`config.mk`:
```
export PLATFORM = ihp-sg13g2
export DESIGN_NAME = alu_op_sequencer
export DESIGN_NICKNAME = d
export VERILOG_FILES = /design/src/rtl/alu_seq_pkg.sv /design/src/rtl/op_onehot_dec.sv /design/src/rtl/alu_op_sequencer.sv
export SDC_FILE = /design/constraint.sdc
export NUM_CORES = 1
export LEC_CHECK = 0
export ABC_AREA = 1
export BUFFER_PORTS_ARGS = -buffer_cell sg13g2_buf_2
export CELL_PAD_IN_SITES_DETAIL_PLACEMENT = 1
export CELL_PAD_IN_SITES_GLOBAL_PLACEMENT = 1
export CORE_ASPECT_RATIO = 0.6
export CORE_UTILIZATION = 40
export CTS_CLUSTER_DIAMETER = 100
export DETAILED_ROUTE_END_ITERATION = 7
export GPL_ROUTABILITY_DRIVEN = 0
export PLACE_DENSITY = 0.9
export RECOVER_POWER = 100
export SYNTH_ARGS = -nofsm -noshare
export SYNTH_HDL_FRONTEND = slang
export SYNTH_HIERARCHICAL = 1
export SYNTH_SLANG_ARGS = --single-unit
export TNS_END_PERCENT = 100
```
`constraint.sdc`:
```
create_clock -name clk -period 1.88 [get_ports clk]
set_clock_uncertainty 0.2 [all_clocks]
set_input_delay 0.47 -clock clk [delete_from_list [all_inputs] [get_ports clk]]
set_output_delay 0.47 -clock clk [all_outputs]
set_load 0.05 [all_outputs]
```
`src/rtl/alu_seq_pkg.sv`:
```
// alu_seq_pkg: shared state type, default opcode width and op-index constants
// for alu_op_sequencer (optional zero flag via ALU_SEQ_ZFLAG_EN).
package alu_seq_pkg;
    typedef enum logic [2:0] {
        ST_IDLE   = 3'd0,
        ST_LOAD_A = 3'd1,
        ST_LOAD_B = 3'd2,
        ST_EXEC   = 3'd3,
        ST_HOLD   = 3'd4
    } state_t;
    localparam int OP_W_DEF = 12;
    localparam logic [7:0] OP_ADD    = 8'd0;
    localparam logic [7:0] OP_SUB    = 8'd1;
    localparam logic [7:0] OP_AND    = 8'd2;
    localparam logic [7:0] OP_OR     = 8'd3;
    localparam logic [7:0] OP_XOR    = 8'd4;
    localparam logic [7:0] OP_SLL    = 8'd5;
    localparam logic [7:0] OP_SRL    = 8'd6;
    localparam logic [7:0] OP_SRA    = 8'd7;
    localparam logic [7:0] OP_SLT    = 8'd8;
    localparam logic [7:0] OP_SLTU   = 8'd9;
    localparam logic [7:0] OP_COPY_A = 8'd10;
    localparam logic [7:0] OP_COPY_B = 8'd11;
endpackage

```
`src/rtl/op_onehot_dec.sv`:
```
// op_onehot_dec: combinational 8-bit op index to one-hot function code,
// flagging indices beyond the code width as invalid.
module op_onehot_dec
    import alu_seq_pkg::*;
#(
    parameter int OP_W = OP_W_DEF
) (
    input  logic [7:0]      i_idx,
    output logic [OP_W-1:0] o_onehot,
    output logic            o_invalid
);
    logic w_invalid;
    assign w_invalid = 32'(i_idx) >= OP_W;
    assign o_invalid = w_invalid;
    assign o_onehot  = w_invalid ? '0 : OP_W'(1) << i_idx;
endmodule

```
`src/rtl/alu_op_sequencer.sv`:
```
// alu_op_sequencer: collects op/a/b frames from a byte stream, drives an external
// ALU and holds its result until consumed. ALU_SEQ_ZFLAG_EN adds res_zero.
module alu_op_sequencer
    import alu_seq_pkg::*;
#(
    parameter int DATA_W = 32,
    parameter int OP_W   = OP_W_DEF
) (
    input  logic              clk,
    input  logic              rst_n,
    input  logic              in_valid,
    input  logic [7:0]        in_data,
    output logic              in_ready,
    output logic [DATA_W-1:0] alu_a,
    output logic [DATA_W-1:0] alu_b,
    output logic [OP_W-1:0]   alu_f,
    input  logic [DATA_W-1:0] alu_y,
    output logic              res_valid,
    input  logic              res_ready,
    output logic [DATA_W-1:0] res_data,
    output logic              res_err
`ifdef ALU_SEQ_ZFLAG_EN
    ,
    output logic              res_zero
`endif
);
    localparam int NB = DATA_W / 8;
    localparam int CW = (NB > 1) ? $clog2(NB) : 1;

    state_t            r_state;
    logic [CW-1:0]     r_cnt;
    logic              r_err;
    logic [OP_W-1:0]   w_onehot;
    logic              w_invalid;
    logic              w_fire;
    logic              w_last;
    logic [DATA_W-1:0] w_y;

    op_onehot_dec #(.OP_W(OP_W)) u_dec (
        .i_idx     (in_data),
        .o_onehot  (w_onehot),
        .o_invalid (w_invalid)
    );

    assign in_ready  = (r_state == ST_IDLE) || (r_state == ST_LOAD_A) || (r_state == ST_LOAD_B);
    assign res_valid = r_state == ST_HOLD;
    assign w_fire    = in_valid && in_ready;
    assign w_last    = r_cnt == CW'(NB - 1);
    // An invalid op forces a zero result regardless of what the ALU produces.
    assign w_y       = r_err ? '0 : alu_y;

    always_ff @(posedge clk or negedge rst_n) begin
        if (!rst_n) begin
            r_state  <= ST_IDLE;
            r_cnt    <= '0;
            r_err    <= 1'b0;
            alu_a    <= '0;
            alu_b    <= '0;
            alu_f    <= '0;
            res_data <= '0;
            res_err  <= 1'b0;
`ifdef ALU_SEQ_ZFLAG_EN
            res_zero <= 1'b0;
`endif
        end else begin
            case (r_state)
                ST_IDLE: if (w_fire) begin
                    alu_f   <= w_onehot;
                    r_err   <= w_invalid;
                    r_cnt   <= '0;
                    r_state <= ST_LOAD_A;
                end
                ST_LOAD_A: if (w_fire) begin
                    alu_a[{r_cnt, 3'b000} +: 8] <= in_data;
                    r_cnt   <= w_last ? '0 : r_cnt + 1'b1;
                    r_state <= w_last ? ST_LOAD_B : ST_LOAD_A;
                end
                ST_LOAD_B: if (w_fire) begin
                    alu_b[{r_cnt, 3'b000} +: 8] <= in_data;
                    r_cnt   <= w_last ? '0 : r_cnt + 1'b1;
                    r_state <= w_last ? ST_EXEC : ST_LOAD_B;
                end
                ST_EXEC: begin
                    res_data <= w_y;
                    res_err  <= r_err;
`ifdef ALU_SEQ_ZFLAG_EN
                    res_zero <= w_y == '0;
`endif
                    r_state  <= ST_HOLD;
                end
                ST_HOLD: if (res_ready) begin
                    r_cnt   <= '0;
                    r_state <= ST_IDLE;
                end
                default: r_state <= ST_IDLE;
            endcase
        end
    end
endmodule

```
==> results of run 1 <==
[through the flow]
stage / total power [W] / worst slack, ns / std cells
after global placement: 0.00802 / 0.358 / 659
after floorplan: 0.00708 / 0.545 / 476
after global routing: 0.0119 / 0.0541 / 721
after detailed placement: 0.00815 / 0.303 / 659
final: 0.0114 / 0.161 / 721
after CTS: 0.0117 / 0.0946 / 721
[power by group]
group          switching [W]  total [W]  internal, W
clock                0.00100    0.00354      0.00254
combinational        0.00228    0.00297     0.000691
sequential          0.000342    0.00489      0.00455
[worst max-delay path by stage]
stage / depth (start not counted) / end / startpoint / slack (ns)
CTS: 4 / res_valid / r_state[0] / 0.09
detailed placement: 5 / alu_b[30] / in_valid / 0.30
global route: 7 / alu_a[6] / r_state[0] / 0.05
finish: 4 / res_valid / r_state[0] / 0.16
floorplan: 6 / alu_a[29] / in_valid / 0.54
global placement: 4 / alu_f[3] / in_valid / 0.36
[critical path, stage by stage, from the launching register on]
cell	delay, ns
dfrbpq_1	0.23
nor2_2	0.16
nand2_1	0.09
inv_1	0.06
buf_2	0.15
[layout make-up]
| class | instances | area (sq um) |
|---|---|---|
| Fill cell | 1446 | 10100 |
| Sequential cell | 115 | 5630 |
| Multi-Input combinational cell | 285 | 2550 |
| Timing Repair Buffer | 207 | 1580 |
| Clock buffer | 49 | 1500 |
| Inverter | 52 | 285 |
| Clock inverter | 13 | 70.8 |
[placed cells by master, fill, tap and decap left out, drive strengths merged]
| master | count |
|---|---|
| nor3 | 13 |
| nor2b | 7 |
| inv | 65 |
| dfrbpq | 115 |
| buf | 256 |
| nor2 | 49 |
| nand3 | 10 |
| nand2b | 3 |
| o21ai | 64 |
| xor2 | 1 |
| a21oi | 35 |
| nand4 | 6 |
| nand3b | 1 |
| mux2 | 13 |
| nand2 | 83 |
[logic make-up (layout without fill, tap and decap cells)]
logic type | count (synthesis) | count (layout) | share of synthesized area
AND/OR/NAND/NOR | 172 | 172 | 0.159
flip-flops | 115 | 115 | 0.637
AO/OA/AOI/OAI | 99 | 99 | 0.106
buffers and inverters | 76 | 321 | 0.0693
multiplexers | 13 | 13 | 0.0267
XOR/XNOR | 1 | 1 | 0.00164
[state kept, by name, summed over array words and instances, names as in the netlist]
signal and cells:
r_cnt 2, res_err 1, res_data 32, r_state 3
alu_a 32, alu_f 12, r_err 1, alu_b 32
[layer usage]
| layer | vias up | global-route usage | share of wire |
|---|---|---|---|
| Metal1 | 2121 | - | - |
| Metal4 | 0 | 0.00280 | 0.017 |
| Metal5 | - | 0 | 0 |
| Metal2 | 2047 | 0.229 | 0.56 |
| Metal3 | 63 | 0.134 | 0.43 |
==> results.md, run 1 <==
Floorplanning:
- After floorplanning, the core was divided into 30 placement rows.
- Pin placement for this block handled roughly 160 I/O pins.
- The floorplan step set the die height to approximately 150 microns.
- The number of tapcells is 0.
- The region available for standard cell placement spans approximately 22000 sq um.
- The overall die area is 34100 sq um.
- The initial core utilization is 0.407.
- The chip width is about 230 microns.

Setup path:
- The number of cell instances on the worst register-to-register path is 7.
- The kind of end point of the critical path is an output pin.
- The worst register-to-register path ends at alu_a[5].
- The minimum setup slack among reg-to-reg paths is 0.24 ns.
- STA classifies the critical path startpoint as a register.
- Data arrives at the worst endpoint at about 1.1 ns.
- In this run the worst path has a maximum fanout of 8.
- The type of the worst setup path is reg -> out.
- STA puts the critical path data required time at ~1.2 ns.
- The startpoint of the worst-slack reg-to-reg timing path is r_state[0].

Synthesis:
- When the netlist entered floorplanning its net count stood at 520.
- By area the synthesized netlist is led by dfrbpq_1 (64%), nand2_1 (6.7%), o21ai_1 (6.6%).
- After synthesis the cells add up to 8840 sq um.
- The Yosys step of the flow raised 4 warnings.
- By instance count, the leading cell after synthesis is dfrbpq_1.
- The biggest area contributor in the post-synthesis netlist is dfrbpq_1.
- The distinct cell type count after synthesis is 25.
- The share of the yosys chip area belonging to registers is 0.637.
- Counting instances in the post-synthesis netlist gives the leading cell types as dfrbpq_1 (115), nand2_1 (82), o21ai_1 (64).
- Each instance of the synthesized netlist takes up on average roughly 19 sq um.
- In the synthesized netlist, the number of instances is 476.
- The share of synthesized area in the top cell type comes to 0.637.
- The most used flip-flop cell after synthesis is dfrbpq_1.
- In this run, synthesis produced a sequential element count of approximately 120.

Status:
- The final reports fail on max-fanout violations.
- The flow ran to the end, but the final reports show violations.

Route:
- The detailed router put a total of roughly 12 mm of wire on Metal2.
- The number of DRC violations after detailed routing is 0.
- The total Metal4 wirelength after detailed routing is 389 microns.
- The detailed-router iteration count before antenna repair is 4.
- The number of nets still failing antenna checks after routing is 0.
- Wires add up to between 20 and 25 mm.
- The routed layout has roughly 4200 vias.
- After detailed routing, the average wire length per cell comes to about 31 microns.
- The ratio of routed vias to standard cells is 5.87.
- The detailed router finished its first iteration with around 160 violations.
- The Metal3 wire length is 9.53 mm.

Clocking:
- The clock net in this run drives a total of 115 sinks.
- The library cell used as clock root buffer is buf_8.
- In this run, CTS created clock tree buffers numbering 49.
- In this run the number of H-tree levels came out at 5.
- The CTS tree is built.
- The total of hold buffers inserted after clock tree synthesis is 0.
- Clock latency on the worst-skew pair, taken at its later pin, is 0.36 ns.
- The clock passes through at most 3 buffers.
- After clock tree synthesis, the setup repair step added 0 buffers.
- Once the clock tree was built, the resizer swapped 0 gates to a different size.
- Clock-pin slew was measured on the worst setup and hold paths at roughly 0.020 ns.

Timing:
- Summed over all failing endpoints, the final setup total negative slack is 0 ns.
- The minimum period implied by the final worst setup slack is roughly 1.7 ns.
- Setup violations remaining at the end of the flow were counted as 0.
- Derived from the worst setup path, the maximum achievable clock frequency is between 0.5 and 0.6 GHz.
- The worst slack on hold paths is approximately 0.081 ns.
- The max-fanout violation count came to 1.
- The hold violation count in the final report is 0.
- The max-slew violation total from the final report is 0.
- In the finished design, the share of the clock period the worst path needs comes to 0.915.
- The worst pin sits at a relative slew slack of 0.877.
- For the pin with the worst max-slew slack, the measured transition is 0.309 ns.
- Setup repair after global routing left no endpoint under its margin.

Placed design:
- Port buffering added ~150 buffers.
- The total placed instance area is 10300 sq um.
- The post-DP HPWL is ~17 mm.

Hold path:
- The min-delay analysis places its worst path in the category in -> reg.
- The number of stages on the worst hold path is 3.
- The path with the worst hold slack has its endpoint at res_data[16].
- The startpoint identified for the worst hold timing path is alu_y[16].

Global route:
- The first global-routing pass estimated 33.7 mm of wire.
- The number of global-route vias before repair is around 4500.
- The initial antenna violation count is 0.
- Entering global routing, the biggest net connects 17 pins.
- Summed over all layers, the global routing overflow is 0.
- The global-route total usage across every layer is 0.0884.

Power:
- The power per cell area is around 980 nW/um^2.
- The reported leakage power is 643 nW.
- The peak ir drop on the vdd network is approximately 12 mV.

Finish:
- The number of nets at the end of the flow is 754.
- The layout-stage area growth over the synthesis result is 31.4%.
- The final antenna diode count is 0.
- Of the cells placed in the final design, the portion with a size suffix greater than 1 is 0.147.
- The finished cells cover ~12000 sq um.
- Measured on the finished design, the core utilization comes to 0.535.

Run:
- Max-cap violations in this run came to 0.
(Power assumes the default switching activity.)
==> run 2: changes to the inputs <==
BUFFER_PORTS_ARGS = -buffer_cell sg13g2_buf_4   (was -buffer_cell sg13g2_buf_2)
clock period = 2.15 ns   (was 1.88 ns; I/O delays follow)
==> results.md, run 2 (same netlist as run 1, synthesis figures left out) <==
Route:
- The iteration-0 DRC count of the detailed router came to 178 (+8.5%).
- The ratio of routed vias to standard cells is 5.89 (+0.39%).
- The number of DRC violations after detailed routing is 0 (unchanged).
- The via count is 4218 (-0.31%).
- The number of nets still failing antenna checks after routing was 0 (unchanged).
- The Metal2 routed wirelength after detailed routing came to 13.5 mm (+8.4%).
- The detailed-router iteration count before antenna repair is 4 (unchanged).
- The total wire length after detailed routing is 23.5 mm (+5.1%).
- The average routed wire per standard cell is 32.9 microns (+5.8%).
- The total Metal4 wirelength after detailed routing is 214 microns (-45%).
- The Metal3 wire length is 9.79 mm (+2.7%).

Power:
- The net switching component of the power is 0.00319 W (-12%).
- The switching portion of total power is 0.319 (+0.00110).
- The reported leakage power is 636 nW (-1.1%).
- The portion of total power attributed to combinational logic is 0.262 (about the same).
- The power per cell area is 848 nW/um^2 (-14%).
- The peak ir drop on the vdd network is 8.09 mV (-31%).
- The clock network fraction of design power is 0.310 (about the same).
- The internal power was 0.00681 W (-12%).
- The part of the power in registers is 0.428 (about the same).

Timing:
- The final number of setup-violating endpoints is 0 (unchanged).
- The transition time at the pin with the least slew margin is 0.332 ns (+0.0232 ns).
- Setup repair after global routing left no endpoint under its margin.
- The max-slew violation total from the final report is 0 (unchanged).
- The max-fanout violation count is 1 (unchanged).
- The worst path in the final design needs a cycle of 1.90 ns, including I/O delays and setup.
- Based on the critical path, the design can be clocked at up to ~0.53 GHz.
- The final setup TNS came to 0 ns (unchanged).
- The worst setup margin is 0.250 ns (+0.0892 ns).
- The tightest slew margin relative to the limit is 0.868 (-0.00924).
- The hold violation count in the final report was 0 (unchanged).
- The final worst-path cycle share is 0.884.

Finish:
- In the layout the commonest cells are buf_1 (161), dfrbpq_1 (115), nand2_1 (83).
- In the final layout, the registers with the most flip-flops are alu_a (32), alu_b (32), res_data (32).
- The final antenna diode count came to 0 (unchanged).
- The fill cell instance count of the final layout was 1427 (-1.3%).
- The footprint of the flip-flops and latches is 5630 sq um (unchanged).
- From synthesis to final layout, the design area changed by 33.3%.
- The total area of multi-input combinational cells came to 2530 sq um (-0.43%).
- The share of final-layout standard cells stronger than drive strength 1 was 0.141 (-0.00596).
- The commonest non-fill, non-tap cell in the layout is buf_1.
- The number of nets at the end of the flow was 749 (-0.66%).

Setup path:
- For this design, the slowest cell found on the critical path is dfrbpq_1.
- The gate family responsible for the most delay along the worst path is simple AND/OR/NAND/NOR gates.
- The delay of the slowest cell on the worst path is 0.23 ns (about the same).
- The number of cell instances on the worst register-to-register path was 6 (-1).
- The worst path required time is 1.41 ns (+0.20 ns).
- The type of origin of the critical path is a register.
- The total number of cells along the worst setup path is 4 (unchanged).
- The critical path goes through nor2_2 > nand2_1 > inv_1 > buf_1.
- The type of the worst setup path is reg -> out.
- The arrival time at the worst endpoint is 1.16 ns (+0.11 ns).
- STA classifies the critical path endpoint as an output pin.
- The combined buffer and inverter count along the critical path is 2 (unchanged).
- The startpoint of the worst-slack reg-to-reg timing path is r_state[1].
- The endpoint of the most critical register-to-register path is alu_b[24].
- The largest fanout on the critical path is 8 (unchanged).
- The minimum setup slack among reg-to-reg paths is 0.47 ns (+0.23 ns).

Hold path:
- The class of the tightest hold or removal check is reg -> reg.
- The number of stages on the worst hold path is 2 (-1).
- The hold-critical path endpoint is res_data[15].
- The launch point of the worst hold path is res_data[15].

Status:
- The run finished, with violations left.
- The checks that failed: max-fanout violations.

Clocking:
- The maximum level of the CTS H-tree came to 5 (unchanged).
- The maximum clock insertion buffer count was 3 (unchanged).
- The clock buffer count from CTS was 49 (unchanged).
- The worst-skew pair later-pin latency is 0.36 ns (about the same).
- The clock-pin slew on the worst setup and hold paths was 0.02 ns (about the same).
- The total of hold buffers inserted after clock tree synthesis is 0 (unchanged).
- The number of clock sinks seen by CTS was 115 (unchanged).
- The number of setup buffers added after CTS came to 0 (unchanged).
- CTS placed an instance of buf_8 at the clock tree root.
- The number of resized instances in the post-cts repair step is 0 (unchanged).
- The CTS tree is built.

Floorplanning:
- The overall die area is 34100 sq um (unchanged).
- The number of top-level design ports was 155 (unchanged).
- The number of tapcells is 0 (unchanged).
- The cell row count was 30 (unchanged).
- The core outline area is 21700 sq um (unchanged).
- The height of the chip was 150 microns (unchanged).
- The initial core utilization is 0.407 (unchanged).
- The chip width came to 227 microns (unchanged).

Global route:
- The largest net degree at the start of global routing is 17 (unchanged).
- The initial antenna violation count is 0 (unchanged).
- The wire length of the first global-routing pass was 35.6 mm (+5.6%).
- The number of global-route vias before repair was 4522 (-0.044%).
- The global-route total usage across every layer came to 0.0941 (+0.00576).
- The aggregate global routing overflow was 0 (unchanged).

Placed design:
- The quantity of I/O buffers inserted on ports is 154 (unchanged).
- The post-DP HPWL is 17.5 mm (+3.3%).
- The worst slack at placement was 0.493 ns (+0.190 ns).

Run:
- The number of max-cap violations came to 0 (unchanged).
==> run 2: worst min-delay path: stages, from the launching register on <==
cell,delay (ns)
dfrbpq_1,0.17
nand2_1,0.04
o21ai_1,0.04
==> run 2: power by group through the flow <==
stage / Sequential (W) / Combinational, W / Clock, W
2_1_floorplan: 0.00545 / 0.000738 / 0
4_1_cts: 0.00434 / 0.00317 / 0.00312
3_3_place_gp: 0.00432 / 0.00304 / 0
3_5_place_dp: 0.00435 / 0.00315 / 0
6_report: 0.00428 / 0.00262 / 0.00310
5_1_grt: 0.00435 / 0.00280 / 0.00325
==> run 2: area by class of cell <==
type	count	share of cell area
Clock buffer	49	0.128
Timing Repair Buffer	202	0.150
Sequential cell	115	0.478
Inverter	52	0.0242
Multi-Input combinational cell	285	0.215
Clock inverter	13	0.00600
==> run 2: how the worst max path moves through the flow <==
stage,start,end
finish,r_state[0],res_valid
global route,r_state[1],res_valid
CTS,r_state[0],res_valid
detailed placement,in_valid,alu_f[10]
global placement,in_valid,alu_f[9]
floorplan,in_valid,alu_a[29]
==> run 2: metrics by stage <==
step / hold slack, ns / std cells / util / instance area [sq um] / power, W
2_1_floorplan: 0.0969 / 476 / - / 8840 / 0.00619
6_report: 0.0879 / 716 / 0.543 / 11800 / 0.0100
4_1_cts: 0.0936 / 716 / 0.584 / 12700 / 0.0106
5_1_grt: 0.0997 / 716 / 0.543 / 11800 / 0.0104
3_3_place_gp: 0.0801 / 654 / 0.511 / 11100 / 0.00736
3_5_place_dp: 0.0852 / 654 / 0.511 / 11100 / 0.00749
==> run 2: per-layer routing <==
layer | GRT usage | vias to the layer above | part of all wire
Metal5 | 0 | - | 0.00030
Metal4 | 0.000801 | 2 | 0.0091
Metal3 | 0.138 | 53 | 0.42
Metal2 | 0.253 | 2049 | 0.57
Metal1 | - | 2114 | -
==> run 3: changes to the inputs <==
CORE_UTILIZATION = 44   (was 40)
CTS_CLUSTER_DIAMETER = 30   (was 100)
PLACE_DENSITY = 0.95   (was 0.9)
==> results.md, run 3 (same netlist as run 1, synthesis figures left out) <==
Route:
- The average routed wire per standard cell was 33.2 microns (+0.94%).
- The ratio of routed vias to standard cells came to 6.09 (+3.3%).
- The detailed-router iteration count before antenna repair is 4 (unchanged).
- The number of nets still failing antenna checks after routing is 0 (unchanged).
- The iteration-0 DRC count of the detailed router is 230 (+29%).
- The via count is 4357 (+3.3%).
- The number of DRC violations after detailed routing is 0 (unchanged).
- The total wire length after detailed routing was 23.8 mm (+0.94%).

Setup path:
- STA classifies the critical path endpoint as an output pin.
- STA classifies the critical path startpoint as a register.
- The delay of the slowest cell on the worst path came to 0.23 ns (about the same).
- On the critical path, the stage with the largest delay is an instance of dfrbpq_1.
- The minimum setup slack among reg-to-reg paths was 0.32 ns (-0.15 ns).
- Tracing the worst setup path back leads to its startpoint at r_state[1].
- The critical path is of the reg -> out type.
- The worst path required time is 1.41 ns (about the same).
- The critical path goes through nor2_2 > nand2_1 > inv_1 > buf_1.
- The cell family contributing the most delay on the critical path is simple AND/OR/NAND/NOR gates.
- The arrival time at the worst endpoint is 1.15 ns (about the same).
- The startpoint of the worst-slack reg-to-reg timing path is r_state[1].
- The largest fanout on the critical path is 8 (unchanged).
- The combined buffer and inverter count along the critical path came to 2 (unchanged).

Floorplanning:
- The chip width is 218 microns (-3.9%).
- The core outline area is 19300 sq um (-11%).
- The overall die area is 31600 sq um (-7.4%).
- The number of tapcells is 0 (unchanged).
- The height of the chip was 145 microns (-3.6%).
- The initial core utilization is 0.458 (+0.0509).
- The number of top-level design ports is 155 (unchanged).
- The cell row count is 28 (-6.7%).

Timing:
- The max-fanout violation count is 1 (unchanged).
- The maximum clock frequency is 0.531 GHz (+0.85%).
- The final number of setup-violating endpoints is 0 (unchanged).
- The final setup TNS is 0 ns (unchanged).
- The final worst-path cycle share is 0.876 (-0.00741).
- The hold violation count in the final report is 0 (unchanged).
- The tightest slew margin relative to the limit is 0.838 (-0.0295).
- The transition time at the pin with the least slew margin is 0.406 ns (+0.0739 ns).
- Setup repair after global routing left no endpoint under its margin.
- The minimum period implied by the final worst setup slack was 1.88 ns (-0.0159 ns).
- The max-slew violation total from the final report is 0 (unchanged).

Power:
- The reported leakage power is 487 nW (-23%).
- The total design power was 0.0100 W (+0.32%).
- The power per cell area was 850 nW/um^2 (+0.21%).
- The peak ir drop on the vdd network is 8.16 mV (+0.86%).

Clocking:
- The number of clock sinks seen by CTS was 115 (unchanged).
- The clock-pin slew on the worst setup and hold paths is 0.02 ns (about the same).
- The CTS tree is built.
- The maximum clock insertion buffer count is 3 (unchanged).
- The worst-skew pair later-pin latency is 0.36 ns (about the same).
- The library cell used as clock root buffer is buf_8.
- The total of hold buffers inserted after clock tree synthesis was 0 (unchanged).
- The clock buffer count from CTS is 49 (unchanged).
- The maximum level of the CTS H-tree came to 5 (unchanged).
- The number of resized instances in the post-cts repair step came to 0 (unchanged).
- The number of setup buffers added after CTS was 0 (unchanged).

Finish:
- The number of nets at the end of the flow is 749 (unchanged).
- The share of final-layout standard cells stronger than drive strength 1 is 0.144 (+0.00279).
- The fill cell instance count of the final layout is 1220 (-15%).
- In the layout the commonest cells are buf_1 (160), dfrbpq_1 (115), nand2_1 (83).
- The cell area after layout is 11800 sq um (+0.11%).
- The layout-stage area growth over the synthesis result is 33.5%.
- The final antenna diode count was 0 (unchanged).
- The largest registers in the layout are alu_a (32), alu_b (32), res_data (32).
- The commonest non-fill, non-tap cell in the layout is buf_1.

Global route:
- The global routing's busiest layer is Metal2.
- The global-route total usage across every layer is 0.101 (+0.00735).
- The wire length of the first global-routing pass is 36.2 mm (+1.6%).
- The Metal3 global-route usage is 0.153 (+0.0150).
- The aggregate global routing overflow was 0 (unchanged).
- The Metal2 usage is 0.266 (+0.0132).
- The initial antenna violation count came to 0 (unchanged).
- The number of global-route vias before repair is 4633 (+2.5%).
- The Metal4 usage is 0 (-0.000801).
- The largest net degree at the start of global routing came to 17 (unchanged).

Status:
- The run finished, with violations left.
- The final reports fail on max-fanout violations.

Hold path:
- The startpoint identified for the worst hold timing path is res_data[18].
- The min-delay analysis places its worst path in the category reg -> reg.

Placed design:
- The total placed instance area came to 11100 sq um (about the same).
- The post-DP HPWL came to 17.6 mm (+0.79%).
- The quantity of I/O buffers inserted on ports is 154 (unchanged).

Run:
- The number of max-cap violations came to 0 (unchanged).
==> run 3: cell types whose count changed in the layout (fill, tap and decap cells not counted) <==
| cell | previous run | this run |
|---|---|---|
| nor2_1 | 47 | 45 |
| buf_4 | 41 | 42 |
| inv_1 | 64 | 65 |
| nor2_2 | 2 | 4 |
| buf_1 | 161 | 160 |
| inv_2 | 1 | 0 |
==> run 3: power by group <==
group	switching, W	internal [W]
registers	0.000301	0.00398
logic	0.00203	0.000616
clock network	0.000886	0.00222
==> run 3: through the flow <==
stage	cells	hold WS, ns	utilization	setup slack (ns)
2_1_floorplan	476	0.0969	-	0.747
3_3_place_gp	654	0.0817	0.576	0.551
3_5_place_dp	654	0.0873	0.576	0.474
4_1_cts	716	0.0944	0.657	0.289
5_1_grt	716	0.102	0.611	0.174
6_report	716	0.0853	0.611	0.266
==> run 3: layout make-up <==
type	count	area, sq um	area share
repair buffers	202	1770	0.150
clock inverters	13	70.8	0.00599
multi-input cells	285	2540	0.215
flip-flops and latches	115	5630	0.477
inverters	52	283	0.0240
clock buffers	49	1500	0.127
==> run 3: metal layers <==
| metal | wire [microns] | up-vias |
|---|---|---|
| Metal1 | - | 2116 |
| Metal2 | 13000 | 2132 |
| Metal3 | 10100 | 109 |
| Metal4 | 651 | 0 |
| Metal5 | 0 | - |
==> run 3: path summary, 6_finish.rpt <==
check | to | cells after the start
min in group asynchronous | r_err | 2
min reg2reg | res_data[18] | 2
max reg2reg | alu_b[29] | 7
max in group asynchronous | alu_a[4] | 3
min | res_data[18] | 2
max | res_valid | 4
==> run 3: worst register-to-register path, delay by kind of cell, from the launching register on <==
| kind | cells | stage delay (ns) |
|---|---|---|
| buffers and inverters | 3 | 0.42 |
| flip-flops | 1 | 0.25 |
| AND/OR/NAND/NOR | 3 | 0.77 |
| AO/OA/AOI/OAI | 1 | 0.06 |
